===== config.mk =====
export PLATFORM = asap7
export DESIGN_NAME = console_mmio
export DESIGN_NICKNAME = d
export VERILOG_FILES = /design/src/rtl/console_mmio.sv
export SDC_FILE = /design/constraint.sdc
export NUM_CORES = 1
export LEC_CHECK = 0
export BUFFER_PORTS_ARGS = -buffer_cell BUFx2_ASAP7_75t_R
export CAP_MARGIN = 20
export CELL_PAD_IN_SITES_DETAIL_PLACEMENT = 0
export CELL_PAD_IN_SITES_GLOBAL_PLACEMENT = 2
export CORE_ASPECT_RATIO = 1.4
export CORE_UTILIZATION = 31
export CORNER = WC
export DETAILED_ROUTE_END_ITERATION = 10
export HOLD_SLACK_MARGIN = 6.0
export PLACE_DENSITY = 0.86
export SLEW_MARGIN = 25
export SYNTH_ARGS = -nofsm -noshare
export SYNTH_HDL_FRONTEND = slang
export SYNTH_SLANG_ARGS = --single-unit
export TNS_END_PERCENT = 30

===== constraint.sdc =====
# times in ps, capacitances in fF
create_clock -name clk -period 1855 [get_ports clk]
set_clock_uncertainty 15 [all_clocks]
set_input_delay 463.75 -clock clk [delete_from_list [all_inputs] [get_ports clk]]
set_output_delay 463.75 -clock clk [all_outputs]
set_load 1 [all_outputs]

===== src/rtl/console_mmio.sv =====
// Console MMIO shim between the cpu memory port and the RAM model: console-address
// writes go to a byte FIFO drained to a character sink; everything else passes through.
module console_mmio #(
  parameter logic [63:0] CONSOLE_ADDR = 64'hFFFF_FFFF_FFFF_FFFF,
  parameter int          DEPTH        = 16,
  parameter int          CNT_W        = 32
) (
  input  logic             clk,
  input  logic             rst,
  input  logic [63:0]      mem_raddr,
  output logic [63:0]      mem_rdata,
  input  logic             mem_wen,
  input  logic [63:0]      mem_waddr,
  input  logic [63:0]      mem_wdata,
  input  logic             done,
  output logic [63:0]      ram_raddr,
  input  logic [63:0]      ram_rdata,
  output logic             ram_wen,
  output logic [63:0]      ram_waddr,
  output logic [63:0]      ram_wdata,
  output logic             char_valid,
  output logic [7:0]       char_data,
  input  logic             char_ready,
  output logic             halted,
  output logic             overflow,
  output logic [CNT_W-1:0] char_count,
  output logic [CNT_W-1:0] drop_count
);

  localparam int            AW       = $clog2(DEPTH);
  localparam logic [AW:0]   OCC_FULL = (AW+1)'(DEPTH);

  typedef enum logic [1:0] {
    S_RUN    = 2'd0,
    S_DRAIN  = 2'd1,
    S_HALTED = 2'd2
  } state_t;

  state_t            state_q, state_d;
  logic [7:0]        fifo_mem [DEPTH];
  logic [AW-1:0]     wr_ptr_q, rd_ptr_q;
  logic [AW:0]       count_q;
  logic              overflow_q;
  logic [CNT_W-1:0]  char_count_q, drop_count_q;

  logic cons_wr, full, push, pop, drop, accepting;

  // Pass-through paths: purely combinational, no added latency.
  assign cons_wr   = mem_wen && (mem_waddr == CONSOLE_ADDR);
  assign ram_raddr = mem_raddr;
  assign mem_rdata = ram_rdata;
  assign ram_waddr = mem_waddr;
  assign ram_wdata = mem_wdata;
  assign ram_wen   = mem_wen && !cons_wr;

  // Sink handshake: a byte transfers on a rising edge where char_valid && char_ready;
  // char_valid/char_data come from registered state only and hold while the sink stalls.
  assign full      = (count_q == OCC_FULL);
  assign pop       = char_valid && char_ready;
  assign accepting = cons_wr && (state_q != S_HALTED);
  assign push      = accepting && (!full || pop);
  assign drop      = accepting && full && !pop;

  // FSM: state register
  always_ff @(posedge clk) begin
    if (rst) state_q <= S_RUN;
    else     state_q <= state_d;
  end

  // FSM: next state; DRAIN still takes pushes since done may coincide with the last write
  always_comb begin
    state_d = state_q;
    unique case (state_q)
      S_RUN:    if (done) state_d = S_DRAIN;
      S_DRAIN:  if (count_q == '0 && !push) state_d = S_HALTED;
      S_HALTED: state_d = S_HALTED;
      default:  state_d = S_RUN;
    endcase
  end

  // FSM: outputs
  always_comb begin
    halted     = (state_q == S_HALTED);
    char_valid = (count_q != '0);
    char_data  = fifo_mem[rd_ptr_q];
  end

  always_ff @(posedge clk) begin
    if (push) fifo_mem[wr_ptr_q] <= mem_wdata[7:0];
  end

  always_ff @(posedge clk) begin
    if (rst) begin
      wr_ptr_q     <= '0;
      rd_ptr_q     <= '0;
      count_q      <= '0;
      overflow_q   <= 1'b0;
      char_count_q <= '0;
      drop_count_q <= '0;
    end else begin
      if (push) wr_ptr_q <= wr_ptr_q + AW'(1);
      if (pop) begin
        rd_ptr_q     <= rd_ptr_q + AW'(1);
        char_count_q <= char_count_q + CNT_W'(1);
      end
      unique case ({push, pop})
        2'b10:   count_q <= count_q + (AW+1)'(1);
        2'b01:   count_q <= count_q - (AW+1)'(1);
        default: count_q <= count_q;
      endcase
      if (drop) begin
        overflow_q   <= 1'b1;
        drop_count_q <= drop_count_q + CNT_W'(1);
      end
    end
  end

  assign overflow   = overflow_q;
  assign char_count = char_count_q;
  assign drop_count = drop_count_q;

endmodule


==> metrics.cfg, run 1 <==
[yosys]
post-synth-top-count-cell=BUFx2_ASAP7_75t_R
yosys.area_share.simple_pct=26.5
synth_adder_area_share_pct=0.236
synth.cell_area_sq_um=173
synthFlopType=DFFHQNx1_ASAP7_75t_R
synthTopCellsByArea=DFFHQNx1_ASAP7_75t_R (36%), BUFx2_ASAP7_75t_R (14%), NAND2x1_ASAP7_75t_R (9.0%)
synth_sequential_area_ratio_pct=35.8
synthArstFlopShare_pct=0
synth-compound-area-share_pct=16.1
post-synth-top-area-cell=DFFHQNx1_ASAP7_75t_R
post_synth.cell_area_avg_sq_um=0.116
synthesis.nets=1757
postSynthRegisterBits=212
main_combinational_cell_family_by_area_after_synthesis=simple AND/OR/NAND/NOR gates
yosys-top-cells-count=BUFx2_ASAP7_75t_R (336), DFFHQNx1_ASAP7_75t_R (212), NAND2x1_ASAP7_75t_R (177)
yosys_warnings=1
yosys.area.top_type_share_pct=35.8
synth-xor-area-share_pct=3.36
netlist_instances=1494
synth_cell_type_count=28

[cts]
cts_root_buf=BUFx8_ASAP7_75t_R
cts-hold-fix-buffers=0
worst_skew_pair.late_latency_ps=118
cts_tree=built
cts_repair_resize_count=0
numClockSinks=212
cts_buffers=14
max-clock-path-buffers=3
clk_pin_slew_ps=23
htreeDepth=1
cts_setup_buffers=0

[global_routing]
grt_start_max_net_pins=67
gr_m4_demand_resource_pct=4.39
global_route.usage.m3_pct=15.8
grt_usage_pct=8.45
grt_util_m2_pct=16.7
grt_first_pass_wirelength_microns=6810
leftover_overflow_at_the_end_of_global_routing=0
busiest_metal_layer_after_global_routing=M2
grt_pass1_vias=10700

[layout]
postLayoutCellArea_sq_um=180
area_delta_synth_final_pct=4.21
n_antenna_cell=0
final_util_pct=32.6
layout-drive-gt1-share_pct=38.3
finalNetCount=1691

[timing]
finalHoldViolations=0
hold_ws_ps=69.6
final_min_period_over_clock_period_pct=67.6
grt_setup_unrepaired=false
slew_viol_final=0
maxSlewHeadroom_pct=29.4
finalSetupViolations=0
max_freq_ghz=0.797
final.min_clock_period_ps=1255
timing.setup.tns_ps=0
worst_slew_pin_slew_ps=226

[floorplan]
io_pins=593
core_area_sq_um=553
die_x_microns=21.9
design.die.area_sq_um=657
start_util_pct=31.2
placementRows=103
floorplan.die.height_microns=29.9

[setup_path]
crit_required_ps=1376
cp_max_fo=4
setup.worst_path.end_class=output pin
crit_type=in -> out
regToRegStartpoint=count_q[3]
worstRegToRegCells=7
crit_path_end=ram_wen
startpoint=mem_waddr[2]
destination_of_the_worst_register_to_register_timing_path=char_count[31]
worst-endpoint-arrival_ps=776
startpoint_kind_of_the_worst_setup_timing_path=primary input
reg2reg_setup_slack_ps=1143

[routing]
drt-wirelength-per-cell_microns=2.91
first_drt_iteration_drcs=226
ant_nets=0
detail_route.first_pass.iterations=3
wirelength_microns=4780
detail_route.drc_violations=0
number_of_vias_after_detailed_routing=12000
route.detailed.vias_per_inst=7.28

[place]
dp_hpwl_microns=3730
routabilityCongestion=0.584
placedInstanceArea_sq_um=172
place.port_buffers=224

[power_and_ir_drop]
vdd.ir_drop.worst_uv=547
total_chip_power_mw=0.260
total_leakage_power_nw=2480
powerDensity_mw_per_mm2=1450

[flow_run]
drv_cap=0

[outcome]
run_status=finished clean

[min_path]
min_path_type=reg -> reg
hold_path_depth=1

==> sequential cells by signal, indices dropped and copies added (netlist names), named ones only <==
name        cells
drop_count     32
rd_ptr_q        4
wr_ptr_q        4
state_q         2
overflow        1
count_q         5
char_count     32
fifo_mem      128
==> through the flow <==
stage          setup WS [ps]  cells
2_1_floorplan            675   1494
3_3_place_gp             603   1592
3_5_place_dp             601   1602
4_1_cts                  600   1625
5_1_grt                  586   1641
6_report                 600   1641
==> where the power goes <==
group / internal (mW) / total (mW) / switching (mW) / leakage (nW)
clock: 0.0501 / 0.0889 / 0.0386 / 124
combinational: 0.0245 / 0.0536 / 0.0273 / 1720
sequential: 0.111 / 0.118 / 0.00602 / 643
==> critical path, cell delays in order <==
cell and delay [ps]:
BUFx2_ASAP7_75t_R 28, AND4x1_ASAP7_75t_R 43, AND5x1_ASAP7_75t_R 73, AND3x1_ASAP7_75t_R 60, AND3x1_ASAP7_75t_R 53, NOR2x1_ASAP7_75t_R 21, BUFx2_ASAP7_75t_R 32
==> how the worst min path moves through the flow <==
stage | start | end | slack [ps]
6_report | state_q[1] | state_q[0] | 70
5_1_grt | state_q[1] | state_q[0] | 75
4_1_cts | state_q[1] | state_q[0] | 70
3_5_place_dp | state_q[1] | state_q[0] | 68
3_3_place_gp | state_q[1] | state_q[0] | 71
2_1_floorplan | state_q[1] | state_q[0] | 66
==> cells in the final DEF (no fill, tap or decap) <==
cell | netlist | layout
BUFx4f_ASAP7_75t_R | 0 | 24
AND2x2_ASAP7_75t_R | 43 | 43
BUFx24_ASAP7_75t_R | 0 | 1
OR4x1_ASAP7_75t_R | 26 | 26
AND2x4_ASAP7_75t_R | 1 | 1
BUFx6f_ASAP7_75t_R | 0 | 3
FAx1_ASAP7_75t_R | 2 | 2
AND4x1_ASAP7_75t_R | 33 | 33
DFFHQNx3_ASAP7_75t_R | 0 | 1
XOR2x2_ASAP7_75t_R | 1 | 1
INVx3_ASAP7_75t_R | 0 | 1
AOI211x1_ASAP7_75t_R | 3 | 3
OR2x2_ASAP7_75t_R | 16 | 16
XNOR2x1_ASAP7_75t_R | 2 | 2
OA21x2_ASAP7_75t_R | 112 | 112
AOI21x1_ASAP7_75t_R | 4 | 4
NOR2x1_ASAP7_75t_R | 43 | 43
DFFHQNx1_ASAP7_75t_R | 212 | 210
BUFx10_ASAP7_75t_R | 0 | 2
XNOR2x2_ASAP7_75t_R | 33 | 33
AND5x1_ASAP7_75t_R | 20 | 20
BUFx8_ASAP7_75t_R | 0 | 3
OR3x1_ASAP7_75t_R | 58 | 58
INVx1_ASAP7_75t_R | 147 | 146
OR5x1_ASAP7_75t_R | 11 | 11
NAND2x1_ASAP7_75t_R | 177 | 177
BUFx3_ASAP7_75t_R | 2 | 3
CKINVDCx8_ASAP7_75t_R | 0 | 1
NAND3x1_ASAP7_75t_R | 7 | 7
BUFx2_ASAP7_75t_R | 336 | 229
DFFHQNx2_ASAP7_75t_R | 0 | 1
AO21x1_ASAP7_75t_R | 63 | 63
OA211x2_ASAP7_75t_R | 61 | 61
AND3x1_ASAP7_75t_R | 54 | 54
OAI21x1_ASAP7_75t_R | 22 | 22
NOR3x1_ASAP7_75t_R | 4 | 4
BUFx16f_ASAP7_75t_R | 0 | 12
OA22x2_ASAP7_75t_R | 1 | 1
BUFx5_ASAP7_75t_R | 0 | 1
==> kinds of logic (layout without fill, tap and decap cells) <==
logic type	count (synthesis)	in the layout
buf+inv	485	426
fa+ha+maj	2	2
flops	212	212
compound gates	266	266
xor+xnor	36	36
simple gates	493	493
==> cell type report <==
class | count | area, sq um
clock buffer | 22 | 5.69
clock inverter | 1 | 0.321
fill | 2546 | 373
inverter | 147 | 6.46
multi-input combinational | 797 | 79.7
sequential | 212 | 61.9
tap | 206 | 6.01
timing repair buffer | 256 | 19.8
==> per-layer routing <==
metal | wire length [microns] | part of all wire (%)
M2 | 1670 | 35
M3 | 2090 | 44
M4 | 563 | 12
M5 | 340 | 7.1
M6 | 117 | 2.4
M7 | 0 | 0
Note: power is estimated with default switching activity, not from simulation.
==> inputs of run 2 (changes only) <==
Settings changed: ABC_AREA set to 1, CORE_UTILIZATION 31 to 27, PLACE_DENSITY 0.86 to 0.77.
Clock period 1855 ps to 1095 ps, I/O delays scaled along.
==> run 2 against run 1 <==
Synthesized area grew 14%. First-iteration DRC count shrank 42%. Die area grew 28%. Worst hold slack gained 3.8 ps. Wire length shrank 3.2%. Combinational power grew 120%. Count of clock-buffer cells in the layout shrank 3. Largest power group unchanged. Largest cell class unchanged.
==> metrics.cfg, run 2 <==
[timing]
final_min_period_over_clock_period_pct=79.6
maxSlewHeadroom_pct=29.2  ; was 29.4%
slew_viol_final=0  ; unchanged
final.min_clock_period_ps=871
max_freq_ghz=1.15
timing.final.ws_setup_ps=224  ; was 600 ps
worst_slew_pin_slew_ps=227  ; was 226 ps
finalHoldViolations=0  ; unchanged
timing.setup.tns_ps=0  ; unchanged
finalSetupViolations=0  ; unchanged
grt_setup_unrepaired=false  ; unchanged
hold_ws_ps=73.3  ; was 69.6 ps

[routing]
number_of_vias_after_detailed_routing=13200  ; was 12000
drt-wirelength-per-cell_microns=2.41  ; was 2.91 microns
ant_nets=0  ; unchanged
route.detailed.vias_per_inst=6.88  ; was 7.28
wirelength_microns=4620  ; was 4780 microns
detail_route.drc_violations=0  ; unchanged
detail_route.first_pass.iterations=3  ; unchanged
first_drt_iteration_drcs=130  ; was 226

[global_routing]
grt_start_max_net_pins=65  ; was 67
grt_first_pass_wirelength_microns=6990  ; was 6810 microns
grt_usage_pct=6.49  ; was 8.45%
grt_pass1_vias=12800  ; was 10700
leftover_overflow_at_the_end_of_global_routing=0  ; unchanged

[cts]
worst_skew_pair.late_latency_ps=123  ; was 118 ps
htreeDepth=1  ; unchanged
numClockSinks=212  ; unchanged
cts-hold-fix-buffers=0  ; unchanged
cts_buffers=15  ; was 14
cts_setup_buffers=0  ; unchanged
cts_repair_resize_count=0  ; unchanged
clk_pin_slew_ps=22  ; was 23 ps
max-clock-path-buffers=3  ; unchanged
cts_tree=built  ; unchanged
cts_root_buf=BUFx8_ASAP7_75t_R  ; unchanged

[yosys]
post_synth.cell_area_avg_sq_um=0.114  ; was 0.116 sq um
yosys_warnings=1  ; unchanged
netlist_instances=1732  ; was 1494
synth.cell_area_sq_um=197  ; was 173 sq um
yosys-top-cells-count=BUFx2_ASAP7_75t_R (312), INVx1_ASAP7_75t_R (236), DFFHQNx1_ASAP7_75t_R (212)  ; was BUFx2_ASAP7_75t_R (336), DFFHQNx1_ASAP7_75t_R (212), NAND2x1_ASAP7_75t_R (177)
synthesis.nets=1995  ; was 1757
synth_cell_type_count=37  ; was 28
postSynthRegisterBits=212  ; unchanged
synth_sequential_area_ratio_pct=31.4  ; was 35.8%
yosys.area.top_type_share_pct=31.4  ; was 35.8%
post-synth-top-count-cell=BUFx2_ASAP7_75t_R  ; unchanged
synthTopCellsByArea=DFFHQNx1_ASAP7_75t_R (31%), BUFx2_ASAP7_75t_R (12%), NAND2x1_ASAP7_75t_R (8.3%)  ; was DFFHQNx1_ASAP7_75t_R (36%), BUFx2_ASAP7_75t_R (14%), NAND2x1_ASAP7_75t_R (9.0%)
post-synth-top-area-cell=DFFHQNx1_ASAP7_75t_R  ; unchanged
synthArstFlopShare_pct=0  ; unchanged
synthFlopType=DFFHQNx1_ASAP7_75t_R  ; unchanged

[setup_path]
crit_type=reg -> out  ; was in -> out
crit_required_ps=806  ; was 1376 ps
worst-endpoint-arrival_ps=583  ; was 776 ps
cp_max_fo=33  ; was 4
startpoint_kind_of_the_worst_setup_timing_path=flip-flop  ; was primary input
setup.worst_path.end_class=output pin  ; unchanged

[power_and_ir_drop]
vdd.ir_drop.worst_uv=887  ; was 547 uV
total_leakage_power_nw=2730  ; was 2480 nW
netSwitchingPower_mw=0.136  ; was 0.0720 mW
seqPwrFrac_pct=41.3  ; was 45.3%
powerDensity_mw_per_mm2=2280  ; was 1450 mW/mm^2
comb_power_share_pct=25.3  ; was 20.6%
cell_internal_pwr_mw=0.323  ; was 0.186 mW
total_chip_power_mw=0.462  ; was 0.260 mW
power_frac_clock_pct=33.4  ; was 34.1%
sw_frac_of_total_pct=29.5  ; was 27.7%

[floorplan]
die_x_microns=24.8  ; was 21.9 microns
floorplan.die.height_microns=34.0  ; was 29.9 microns
start_util_pct=27.1  ; was 31.2%
io_pins=593  ; unchanged
core_area_sq_um=726  ; was 553 sq um
design.die.area_sq_um=843  ; was 657 sq um
placementRows=118  ; was 103

[layout]
largest_register_ff_count=128  ; unchanged
postLayoutCellArea_sq_um=202  ; was 180 sq um
area_delta_synth_final_pct=2.78  ; was 4.21%
layout.cells.non_filler=1916  ; was 1641
mostFrequentLayoutCells=BUFx2_ASAP7_75t_R (251), INVx1_ASAP7_75t_R (233), DFFHQNx1_ASAP7_75t_R (211), NAND2x1_ASAP7_75t_R (186), OAI21x1_ASAP7_75t_R (139)  ; was BUFx2_ASAP7_75t_R (229), DFFHQNx1_ASAP7_75t_R (210), NAND2x1_ASAP7_75t_R (177), INVx1_ASAP7_75t_R (146), OA21x2_ASAP7_75t_R (112)
n_antenna_cell=0  ; unchanged
layout-drive-gt1-share_pct=30.7  ; was 38.3%
largest_register=fifo_mem  ; unchanged
layout.filler_cells=3299  ; was 2546
finalNetCount=1934  ; was 1691
final_common_cell=BUFx2_ASAP7_75t_R  ; unchanged
final_util_pct=27.9  ; was 32.6%

[min_path]
min_path_type=reg -> reg  ; unchanged

[place]
detailedPlace.worstSlack_ps=222  ; was 601 ps
place_inst=1888  ; was 1602
routabilityCongestion=0.582  ; was 0.584
placedInstanceArea_sq_um=196  ; was 172 sq um
dp_hpwl_microns=3430  ; was 3730 microns
place.port_buffers=224  ; unchanged

[flow_run]
drv_cap=0  ; unchanged

[outcome]
run_status=finished clean  ; unchanged

[run 2: changes by cell type after synthesis, moves of 17 or more]
cell and change:
AND5x1_ASAP7_75t_R -17, AO21x1_ASAP7_75t_R +22, AOI21x1_ASAP7_75t_R +27, BUFx2_ASAP7_75t_R -24, INVx1_ASAP7_75t_R +89, NAND3x1_ASAP7_75t_R +25, NOR2x1_ASAP7_75t_R +54, OA211x2_ASAP7_75t_R -58
OA21x2_ASAP7_75t_R +17, OAI21x1_ASAP7_75t_R +117, OR4x1_ASAP7_75t_R -19, XNOR2x2_ASAP7_75t_R -31, XOR2x2_ASAP7_75t_R +22
[run 2: worst max-delay path, cell delays in order (launching register included)]
cell	delay, ps
DFFHQNx2_ASAP7_75t_R	100
INVx3_ASAP7_75t_R	42
BUFx3_ASAP7_75t_R	89
AO21x1_ASAP7_75t_R	45
AO21x1_ASAP7_75t_R	26
AND3x1_ASAP7_75t_R	43
NOR2x1_ASAP7_75t_R	18
AO32x1_ASAP7_75t_R	56
BUFx2_ASAP7_75t_R	34
[run 2: layout make-up]
cell class	instances	area, sq um	area share, %
tap	236	6.88	3.40
sequential	212	61.8	30.5
multi-input combinational	932	96.2	47.5
inverter	243	10.8	5.33
clock buffer	19	5.16	2.55
timing repair buffer	267	20.3	10.0
clock inverter	7	1.21	0.598
[run 2: worst paths after layout]
path,start,end,slack [ps],cells after the start
max,flip-flop,char_data[1],224,8
max reg2reg,count_q[0],count_q[3],433,10
min,char_count[29],char_count[29],73,1
min reg2reg,char_count[29],char_count[29],73,1
[run 2: kinds of logic (layout without fill, tap and decap cells)]
logic type      after synthesis  after routing  synth area share (%)
fa+ha+maj                     2              2                 0.207
buf+inv                     588            536                  19.7
flops                       212            212                  31.4
compound gates              398            398                  21.4
simple gates                507            507                  25.2
xor+xnor                     25             25                  2.04
[run 2: layer usage]
layer  wire length (microns)  GRT usage [%]
M2                      1660           12.8
M3                      2250           13.8
M4                       456           2.72
M5                       231           2.04
M6                        31          0.493
M7                         0              0
[run 2: power by group through the flow]
stage	combinational (mW)	sequential (mW)	clock, mW
CTS	0.119	0.191	0.158
floorplan	0.107	0.197	0
global route	0.124	0.191	0.163
global placement	0.118	0.197	0
detailed placement	0.118	0.197	0
finish	0.117	0.191	0.154
==> inputs of run 3 (changes only) <==
Settings changed: CORE_UTILIZATION 27 to 30, PLACE_DENSITY 0.77 to 0.81.
Clock period 1095 ps to 815 ps, I/O delays scaled along.
==> run 3 against run 2 <==
Sequential share of layout area is essentially flat. Clock power increased by 43%. Total power rose by 37%. Worst setup slack lost 190 ps. Critical path depth down 1. First-iteration DRC count rose by 46%. Count of clock-buffer cells in the layout increased by 3. Final cell count shrank 0.84%. Via count down 2.1%.
==> metrics.cfg, run 3 (synthesis gave the netlist of run 2 again) <==
[timing]
worst_slew_pin_slew_ps=225  ; was 227 ps
hold_ws_ps=73.9  ; was 73.3 ps
final_min_period_over_clock_period_pct=96.1
timing.final.ws_setup_ps=32.0  ; was 224 ps
grt_setup_unrepaired=false  ; unchanged
final.min_clock_period_ps=783
max_freq_ghz=1.28
finalSetupViolations=0  ; unchanged
slew_viol_final=0  ; unchanged
maxSlewHeadroom_pct=29.6  ; was 29.2%
timing.setup.tns_ps=0  ; unchanged
finalHoldViolations=0  ; unchanged

[place]
dp_hpwl_microns=3430  ; about the same
detailedPlace.worstSlack_ps=41.6  ; was 222 ps
place.port_buffers=224  ; unchanged
routabilityCongestion=0.594  ; was 0.582

[layout]
final_util_pct=31.3  ; was 27.9%
largest_register=fifo_mem  ; unchanged
area_delta_synth_final_pct=2.78  ; unchanged
layout-drive-gt1-share_pct=30.6  ; was 30.7%
layout.filler_cells=3002  ; was 3299
final_common_cell=BUFx2_ASAP7_75t_R  ; unchanged
n_antenna_cell=0  ; unchanged
largest_register_ff_count=128  ; unchanged
finalNetCount=1933  ; was 1934
mostFrequentLayoutCells=BUFx2_ASAP7_75t_R (249), INVx1_ASAP7_75t_R (233), DFFHQNx1_ASAP7_75t_R (210), NAND2x1_ASAP7_75t_R (186), OAI21x1_ASAP7_75t_R (139)  ; was BUFx2_ASAP7_75t_R (251), INVx1_ASAP7_75t_R (233), DFFHQNx1_ASAP7_75t_R (211), NAND2x1_ASAP7_75t_R (186), OAI21x1_ASAP7_75t_R (139)

[floorplan]
floorplan.die.height_microns=32.3  ; was 34.0 microns
core_area_sq_um=647  ; was 726 sq um
placementRows=111  ; was 118
design.die.area_sq_um=764  ; was 843 sq um
io_pins=593  ; unchanged
start_util_pct=30.4  ; was 27.1%
die_x_microns=23.7  ; was 24.8 microns

[setup_path]
startpoint_kind_of_the_worst_setup_timing_path=flip-flop  ; unchanged
destination_of_the_worst_register_to_register_timing_path=fifo_mem[10][3]  ; was count_q[3]
crit_type=reg -> out  ; unchanged
reg2reg_setup_slack_ps=204  ; was 433 ps
cp_max_fo=37  ; was 33
regToRegStartpoint=count_q[3]  ; was count_q[0]
setup.worst_path.end_class=output pin  ; unchanged
crit_required_ps=596  ; was 806 ps
worstRegToRegCells=8  ; was 10
worst-endpoint-arrival_ps=564  ; was 583 ps

[routing]
first_drt_iteration_drcs=190  ; was 130
number_of_vias_after_detailed_routing=12900  ; was 13200
ant_nets=0  ; unchanged
drt-wirelength-per-cell_microns=2.40  ; was 2.41 microns
wirelength_microns=4550  ; was 4620 microns
route.detailed.vias_per_inst=6.79  ; was 6.88
detail_route.drc_violations=0  ; unchanged
detail_route.first_pass.iterations=4  ; was 3

[global_routing]
grt_util_m2_pct=14.3  ; was 12.8%
gr_m4_demand_resource_pct=2.88  ; was 2.72%
grt_first_pass_wirelength_microns=6890  ; was 6990 microns
global_route.usage.m3_pct=14.7  ; was 13.8%
busiest_metal_layer_after_global_routing=M3  ; unchanged
grt_pass1_vias=12500  ; was 12800
grt_start_max_net_pins=65  ; unchanged
leftover_overflow_at_the_end_of_global_routing=0  ; unchanged
grt_usage_pct=7.04  ; was 6.49%

[outcome]
run_status=finished clean  ; unchanged

[flow_run]
drv_cap=0  ; unchanged

[min_path]
min_path_type=reg -> reg  ; unchanged
hold_path_depth=1  ; unchanged
timing.hold.worst.start=char_count[29]  ; unchanged
worst_hold_endpoint=char_count[29]  ; unchanged

[cts]
cts_root_buf=BUFx8_ASAP7_75t_R  ; unchanged
cts_buffers=14  ; was 15
htreeDepth=1  ; unchanged
cts_tree=built  ; unchanged
worst_skew_pair.late_latency_ps=118  ; was 123 ps
cts-hold-fix-buffers=0  ; unchanged
max-clock-path-buffers=3  ; unchanged
numClockSinks=212  ; unchanged
clk_pin_slew_ps=24  ; was 22 ps

[power_and_ir_drop]
vdd.ir_drop.worst_uv=1560  ; was 887 uV
total_chip_power_mw=0.634  ; was 0.462 mW
powerDensity_mw_per_mm2=3130  ; was 2280 mW/mm^2
total_leakage_power_nw=2730  ; about the same

run 3: changes by cell type in the layout (fill, tap and decap cells not counted), moves of 2 or more:
cell                previous run  this run
INVx3_ASAP7_75t_R              3         1
BUFx6f_ASAP7_75t_R             1         6
BUFx24_ASAP7_75t_R             1         3
BUFx2_ASAP7_75t_R            251       249
BUFx3_ASAP7_75t_R              5         9
BUFx4f_ASAP7_75t_R             9         1
run 3: area by class of cell:
type / count / area [sq um] / area share (%)
Clock buffer: 22 / 6.24 / 3.08
Multi-Input combinational cell: 932 / 96.2 / 47.5
Sequential cell: 212 / 61.8 / 30.6
Tap cell: 222 / 6.47 / 3.20
Clock inverter: 2 / 0.394 / 0.194
Timing Repair Buffer: 267 / 20.4 / 10.1
Inverter: 243 / 10.8 / 5.34
run 3: worst max-delay path by stage:
stage / from / slack [ps] / endpoint
2_1_floorplan: mem_waddr[53] / 91 / count_q[3]
3_3_place_gp: mem_waddr[26] / 52 / count_q[4]
3_5_place_dp: mem_waddr[26] / 42 / count_q[3]
4_1_cts: flip-flop / 7 / char_data[7]
5_1_grt: flip-flop / 3 / char_data[7]
6_report: flip-flop / 32 / char_data[7]
run 3: worst max-delay path: stages (launching register included):
cell	delay [ps]
DFFHQNx2_ASAP7_75t_R	104
INVx4_ASAP7_75t_R	65
BUFx5_ASAP7_75t_R	82
AO21x1_ASAP7_75t_R	39
AND3x1_ASAP7_75t_R	39
NOR2x1_ASAP7_75t_R	15
AO32x1_ASAP7_75t_R	57
BUFx2_ASAP7_75t_R	35
run 3: per-layer routing:
| layer | part of all wire, % | wire length (microns) |
|---|---|---|
| M2 | 36 | 1630 |
| M3 | 48 | 2190 |
| M4 | 10 | 471 |
| M5 | 4.3 | 195 |
| M6 | 1.3 | 60 |
| M7 | 0 | 0 |
run 3: power by group:
group,internal (mW),total (mW),switching (mW)
Combinational,0.0752,0.157,0.0801
Sequential,0.252,0.256,0.00399
Clock,0.128,0.220,0.0916
run 3: what timing repair did:
item,in CTS,in global routing
resized for setup,0,1
setup endpoints to repair,0,7
setup buffers,0,0
run 3: stage by stage:
stage / area, sq um / instances
2_1_floorplan: 197 / 1732
3_3_place_gp: 194 / 1863
3_5_place_dp: 196 / 1874
4_1_cts: 202 / 1898
5_1_grt: 202 / 1900
6_report: 202 / 1900
